[config.mk]
export PLATFORM = asap7
export DESIGN_NAME = serial_crc_ccitt_ctrl
export DESIGN_NICKNAME = d
export VERILOG_FILES = /design/src/rtl/serial_crc_ccitt_ctrl.sv
export SDC_FILE = /design/constraint.sdc
export NUM_CORES = 1
export LEC_CHECK = 0
export ABC_AREA = 1
export BUFFER_PORTS_ARGS = -buffer_cell BUFx2_ASAP7_75t_R
export CORE_ASPECT_RATIO = 1.2
export CORE_UTILIZATION = 40
export CORNER = BC
export DETAILED_ROUTE_END_ITERATION = 10
export MAX_ROUTING_LAYER = M5
export PLACE_DENSITY = 0.64
export SLEW_MARGIN = 0
export SYNTH_ARGS = -nofsm -noshare
export SYNTH_HDL_FRONTEND = slang
export SYNTH_SLANG_ARGS = --single-unit
[constraint.sdc]
# times in ps, capacitances in fF
create_clock -name clk -period 310 [get_ports clk]
set_input_delay 31 -clock clk [delete_from_list [all_inputs] [get_ports clk]]
set_output_delay 31 -clock clk [all_outputs]
set_load 2 [all_outputs]
[src/rtl/serial_crc_ccitt_ctrl.sv]
// serial_crc_ccitt_ctrl
//   Byte-stream sequencer for an external bit-serial CRC-CCITT engine. Bytes arrive over a
//   valid/ready stream. The engine is initialised at frame start, and each byte is shifted in
//   MSB-first, one bit per clock. At frame end the final CRC and byte count are returned over a
//   result valid/ready handshake.
//
//   Optional feature macro: CRC_CTRL_XOROUT_EN
//     defined   : res_crc = crc_in ^ XOROUT, captured on entry to the result state
//     undefined : res_crc = crc_in unmodified
//
// Parameters
//   LEN_W    width of the frame byte counter (saturates at 2**LEN_W-1)
//   XOROUT   final XOR mask (only applied with CRC_CTRL_XOROUT_EN)
// Ports
//   clk, reset_n                 clock, asynchronous active-low reset
//   s_valid/s_ready/s_data/s_last  input byte stream
//   crc_init/crc_en/crc_m        engine controls (load init, shift enable, message bit)
//   crc_in                       engine registered crc_out
//   res_valid/res_ready          result handshake
//   res_crc/res_len              final CRC and frame byte count
module serial_crc_ccitt_ctrl #(
    parameter int unsigned LEN_W  = 16,
    parameter logic [15:0] XOROUT = 16'hFFFF
) (
    input  logic             clk,
    input  logic             reset_n,
    input  logic             s_valid,
    output logic             s_ready,
    input  logic [7:0]       s_data,
    input  logic             s_last,
    output logic             crc_init,
    output logic             crc_en,
    output logic             crc_m,
    input  logic [15:0]      crc_in,
    output logic             res_valid,
    input  logic             res_ready,
    output logic [15:0]      res_crc,
    output logic [LEN_W-1:0] res_len
);

`ifdef CRC_CTRL_XOROUT_EN
    localparam logic [15:0] XorMask = XOROUT;
`else
    // Mask forced to zero: the CRC passes through unmodified.
    localparam logic [15:0] XorMask = XOROUT & 16'h0000;
`endif

    typedef enum logic [2:0] {
        StIdle,
        StInit,
        StShift,
        StWait,
        StFlush,
        StDone
    } state_e;

    state_e            state_q, state_d;
    logic [7:0]        shreg_q, shreg_d;
    logic              last_q, last_d;
    logic [2:0]        bitcnt_q, bitcnt_d;
    logic [LEN_W-1:0]  len_q, len_d;
    logic [15:0]       res_crc_q, res_crc_d;

    always_ff @(posedge clk or negedge reset_n) begin
        if (!reset_n) begin
            state_q   <= StIdle;
            shreg_q   <= 8'h00;
            last_q    <= 1'b0;
            bitcnt_q  <= 3'd0;
            len_q     <= '0;
            res_crc_q <= 16'h0000;
        end else begin
            state_q   <= state_d;
            shreg_q   <= shreg_d;
            last_q    <= last_d;
            bitcnt_q  <= bitcnt_d;
            len_q     <= len_d;
            res_crc_q <= res_crc_d;
        end
    end

    always_comb begin
        state_d   = state_q;
        shreg_d   = shreg_q;
        last_d    = last_q;
        bitcnt_d  = bitcnt_q;
        len_d     = len_q;
        res_crc_d = res_crc_q;
        s_ready   = 1'b0;
        crc_init  = 1'b0;
        crc_en    = 1'b0;
        crc_m     = 1'b0;
        res_valid = 1'b0;

        unique case (state_q)
            StIdle: begin
                s_ready = 1'b1;
                if (s_valid) begin
                    shreg_d = s_data;
                    last_d  = s_last;
                    len_d   = LEN_W'(1);
                    state_d = StInit;
                end
            end
            StInit: begin
                crc_init = 1'b1;
                bitcnt_d = 3'd0;
                state_d  = StShift;
            end
            StShift: begin
                crc_en   = 1'b1;
                crc_m    = shreg_q[7];
                shreg_d  = {shreg_q[6:0], 1'b0};
                bitcnt_d = bitcnt_q + 3'd1;
                if (bitcnt_q == 3'd7) begin
                    state_d = last_q ? StFlush : StWait;
                end
            end
            StWait: begin
                // Engine is idle here, so its CRC state is kept for as long as the source stalls.
                s_ready = 1'b1;
                if (s_valid) begin
                    shreg_d  = s_data;
                    last_d   = s_last;
                    bitcnt_d = 3'd0;
                    if (len_q != '1) begin
                        len_d = len_q + LEN_W'(1);
                    end
                    state_d = StShift;
                end
            end
            StFlush: begin
                // crc_in already holds the result of the eighth shift of the last byte.
                res_crc_d = crc_in ^ XorMask;
                state_d   = StDone;
            end
            StDone: begin
                res_valid = 1'b1;
                if (res_ready) begin
                    state_d = StIdle;
                end
            end
            default: state_d = StIdle;
        endcase
    end

    assign res_crc = res_crc_q;
    assign res_len = len_q;

endmodule

== After elaboration in Yosys (flattened, before gate mapping) ==
Index checks and enable logic that the tools add are counted.

* $add $sub $neg: 2
* Multiplexer cells: 19
* Equal/unequal tests: 13
* Multipliers: 0
* Reductions and logical operators: 10
* Div/mod/pow operators: 0
* Bitwise operators: 0
* Order comparisons: 0
* Shifts and indexed selects: 0

{| class="wikitable"
|+ Operators with widths
! operator !! number
|-
| two-way mux 16 bit || 3
|-
| one-hot mux 16 bit (2 select lines) || 1
|-
| two-way mux 3 bit || 6
|-
| one-hot mux 3 bit (6 select lines) || 1
|-
| adder 16 x 1 -> 16 bit (second input constant) || 1
|-
| inequality test 16 bit (second input constant) || 1
|-
| one-hot mux 8 bit (2 select lines) || 1
|-
| inequality test 2 bit (second input constant) || 5
|-
| equality test 3 bit (second input constant) || 3
|-
| one-hot mux 3 bit (3 select lines) || 1
|-
| two-way mux 8 bit || 1
|-
| AND reduction 4 bit || 2
|-
| equality test 3 x 2 -> 1 bit (second input constant) || 2
|-
| AND reduction 2 bit || 3
|-
| two-way mux 1 bit || 5
|-
| nonzero test 2 bit || 2
|-
| adder 3 x 1 -> 3 bit (second input constant) || 1
|-
| equality test 3 x 1 -> 1 bit (second input constant) || 1
|-
| zero test 3 bit || 1
|-
| nonzero test 3 bit || 1
|-
| inequality test 2 x 1 -> 1 bit (second input constant) || 1
|-
| OR reduction 2 bit || 1
|}

* Bits in latches: 0
* Register bits after elaboration: 47
* RAM bits: 0
* Word-level logic and storage cells: 50
* Memory bits (read-only): 0
* Memories: 0

== Logic depth before layout (Yosys ltp) ==
* Depth in word-level cells: 4
* Gate-level depth with buffers: 9
* Mapped depth without buffers: 8

== Least setup slack after synthesis ==
No wires, ideal clock.

* Kind: flip-flop to flip-flop
* Start: reg len_q[0], in the netlist res_len[0]
* End: reg len_q[10], in the netlist res_len[10]
* Path slack: 118.5 ps
* Path buffers: 1
* Arrival: 176.3 ps
* Stages on the path, launching flop included: 8
* Cells stage by stage: DFFASRHQNx1 > NOR2x2 > NAND2x2 > NOR2x2 > NAND2x2 > OAI21x1 > BUFx6f > OAI21x1

* Cells in the longest elaborated chain, start to end: 4
* Elaborated cells on any way between the ends: 7
* Those cells by class: add/sub (1); eq/ne (2); mux (3); reduce/logical (1)

{| class="wikitable"
|+ RTL lines
! item !! RTL line !! RTL
|-
| start, declared || 61 || <nowiki>logic [LEN_W-1:0] len_q, len_d;</nowiki>
|-
| start signal, assigned || 77 || <nowiki>len_q <= len_d;</nowiki>
|-
| adder 16 x 1 -> 16 bit || 127 || <nowiki>len_d = len_q + LEN_W'(1);</nowiki>
|-
| two-way mux 16 bit || 126 || <nowiki>if (len_q != '1) begin</nowiki>
|-
| two-way mux 16 bit || 122 || <nowiki>if (s_valid) begin</nowiki>
|-
| one-hot mux 16 bit (2 select lines) || 95 || <nowiki>unique case (state_q)</nowiki>
|}

Parallel ways exist; a longest one is shown, timed or not. The select of a mux whose other input is x is not followed.
A chain may end at the register's enable or synchronous reset.

== Final worst setup path ==
* Start: reg state_q[2]
* End: out crc_en

* Cells in the longest elaborated chain, start to end: 2

{| class="wikitable"
|+ RTL lines
! item !! RTL line !! RTL
|-
| start, declared || 57 || <nowiki>state_e state_q, state_d;</nowiki>
|-
| start signal, assigned || 66 || <nowiki>state_q <= StIdle;</nowiki>
|-
| start signal, assigned || 73 || <nowiki>state_q <= state_d;</nowiki>
|-
| equality test 3 x 2 -> 1 bit || 95 ||
|-
| two-way mux 1 bit || 95 ||
|-
| end, declared || 32 || <nowiki>output logic crc_en,</nowiki>
|}

No other way between the ends.

==> flow_summary_export.csv <==
group,metric,value,unit
outcome,outcome,"finished, final reports clean",
flow_run,drv_cap,0,
layout,area_delta_synth_final,21.1,%
floorplanning,start_util,41.2,%
placement,gp_congestion,0.571,
drt,vias,2992,
sta,final.setup.tns,0,ps
drt,first_pass_iters,4,
synthesis,syn_area,43.1,µm²
power,seq_power_share,34.3,%
global_route,grt_util_m3,13.7,%
synthesis,synthTopCellsByCount,"51 x NOR2x1, 47 x DFFASRHQNx1, 42 x INVx1, 38 x AO21x1, 33 x NAND2x1",
power,netSwitchingPower,496,µW
synthesis,netlist.area_leader.share,41.3,%
global_route,grt-ovfl-total,0,
clock_network,numClockSinks,47,
floorplanning,pin_count,66,
drt,wl_per_cell,1.56,µm
synthesis,ys_ff_latch,47,
clock_network,cts.hold.buffers_added,1,
placement,hpwl,606,µm
synthesis,synth_area_leaders,"DFFASRHQNx1 41%, NOR2x1 10%, AO21x1 7.7%",
sta,setup_viol,0,
setup_path,rrSetupSlack,80,ps
sta,relSlewSlack,51.0,%
setup_path,crit_required,279,ps
min_path,hold_class,"in -> reg",
clock_network,cts_setup_buffers,0,
power,internal_power,597,µW
global_route,grt_pass1_vias,2927,
floorplanning,fp.dieH,13.4,µm
synthesis,yosysWarnings,1,
placement,port-buffer-count,65,
drt,drt_iter0_markers,73,
sta,period_needed,242,ps
layout,antenna_cells,0,
setup_path,endpoint_kind,"output pin",
global_route,grt_max_degree,48,
drt,wl,808,µm
power,p_leak,0.0247,µW
drt,m4_length,47,µm
clock_network,clk_pin_slew,20,ps
clock_network,clk_latency,44,ps
synthesis,yosys_most_used_dff,"DFFASRHQNx1",
drt,vias_per_cell,5.78,
global_route,grt.total_usage,8.75,%
floorplanning,die_w,11.5,µm
synthesis,syn_inst,325,
sta,fin_crit_sh,77.9,%
synthesis,synth_top_area_cell,"DFFASRHQNx1",
layout,drive_above_1_share,28.2,%
layout,layout.cells.non_filler,518,
sta,hold_viol,0,
power,ir_drop,5.76,mV
global_route,grt-busiest-layer,"M2",
synthesis,synth.distinct_cells,25,
setup_path,cp.arrival,211,ps
sta,tightest_slew,157,ps
synthesis,syn_avg_cell_area,0.133,µm²
placement,dpl.cell_count,510,
clock_network,cts_resized,0,
drt,wirelength_m2,314,µm
floorplanning,dieArea,154,µm²
power,powerDensity,20900,nW/µm²
setup_path,cpLargestDelayFamily,"flip-flops",
power,clockPowerShare,10.7,%
clock_network,htree_levels,2,
setup_path,crit_fanout,12,
global_route,grt_pass1_wl,1360,µm
sta,holdWs,7.43,ps
sta,clock.fmax,4.14,GHz
layout,nFillCells,596,
clock_network,cts_tree,"done",
sta,fin_worst_skew,3.08,ps
layout,fin_nets,465,
clock_network,numCtsBuffers,5,
sta,slew_viol_final,0,
drt,dr_wl_m3,411,µm
drt,ant_nets,0,
clock_network,root_buffer,"BUFx4",
power,switching_share,45.3,%
global_route,grt.m4_usage,2.01,%
drt,route.detailed.drc,0,
clock_network,cts_buffer_depth,2,
synthesis,async_flop_share,100,%
setup_path,worstSetupPathType,"reg -> out",
global_route,grt.m2_usage,14.8,%
floorplanning,core-area,105,µm²
power,p_comb_share,55.0,%
synthesis,yosysSeqAreaShare,41.3,%
synthesis,synth.most_common_cell,"NOR2x1",
setup_path,cpPeakStageDelay,68,ps
setup_path,worstPathCellList,"INVx2 > NOR2x1 > NAND2x1 > INVx1 > BUFx2",
setup_path,critPathBufInv,3,
floorplanning,placementRows,41,
setup_path,slowest_stage,"DFFASRHQNx1",
sta,rsz0062_at_grt,"no",
setup_path,start_kind,"flip-flop",
[metal layers]
metal / up-vias / share of wire [%]
M7: - / 0
M6: 0 / 0
M5: 0 / 4.2
M4: 41 / 5.8
M3: 113 / 51
M2: 1647 / 39
M1: 1191 / -
[layout by cell type (no fill, tap or decap), types with 8 or more instances in the layout]
master,netlist,layout
OAI21x1,28,28
DFFASRHQNx1,47,47
BUFx2,6,67
NAND2x2,16,16
NAND2x1,33,33
INVx1,42,42
NOR2x1,51,51
AO21x1,38,38
AND3x1,17,17
TIEHIx1,1,47
AND2x2,8,8
[cell type report]
cell class                      instances  area, µm²  area share, %
Sequential cell                        47       17.8           34.1
Multi-Input combinational cell        217       21.9           41.9
Tie cell                               47       2.06           3.94
Tap cell                               82       2.39           4.58
Clock inverter                          1     0.0729          0.140
Clock buffer                            6      0.583           1.12
Timing Repair Buffer                   70       5.22           10.0
Inverter                               48       2.19           4.19
[path summary, 6_finish.rpt]
| kind | start | end | depth (start not counted) |
|---|---|---|---|
| max in group asynchronous | reset_n | res_len[3] | 1 |
| min in group asynchronous | reset_n | res_crc[7] | 1 |
| hold reg to reg | res_len[3] | res_len[3] | 1 |
| setup / recovery | state_q[2] | crc_en | 5 |
| setup reg to reg | state_q[0] | res_len[15] | 7 |
| hold / removal | crc_in[13] | res_crc[13] | 3 |
[cells by family (layout without fill, tap and decap cells)]
kind of cell              count (synthesis)  in the layout  synth area share (%)
DFF                                      47             47                  41.3
AOI/OAI and AO/OA                        77             77                  18.1
other                                     1             47                 0.101
buffers and inverters                    60            125                  7.84
xor gates and xnor gates                  6              6                  2.23
and+or+nand+nor                         134            134                  30.4
[stage by stage]
step           cell area [µm²]  util [%]  power, µW  worst slack (ps)
6_report                  52.2      49.9       1090              68.4
5_1_grt                   52.2      49.9       1140              57.0
4_1_cts                   52.2      49.9       1100              66.1
3_5_place_dp              51.5      49.2        985              82.2
3_3_place_gp              51.5      49.2        979              86.5
2_1_floorplan             45.1         -        880               119
[sequential cells by signal, summed over array words and instances (netlist names)]
signal,count
last_q,1
res_len,16
state_q,3
bitcnt_q,3
shreg_q,8
res_crc,16
[power groups by stage]
| stage | sequential [µW] | combinational (µW) | clock (µW) |
|---|---|---|---|
| floorplan | 371 | 509 | 0 |
| global placement | 380 | 599 | 0 |
| detailed placement | 382 | 603 | 0 |
| CTS | 375 | 606 | 121 |
| global route | 380 | 633 | 126 |
| finish | 375 | 601 | 117 |
[worst min-delay path, cell delays in order]
cell    delay, ps
BUFx2          10
AND3x1         11
AO21x1         12
Note: power is estimated with default switching activity, not from simulation.
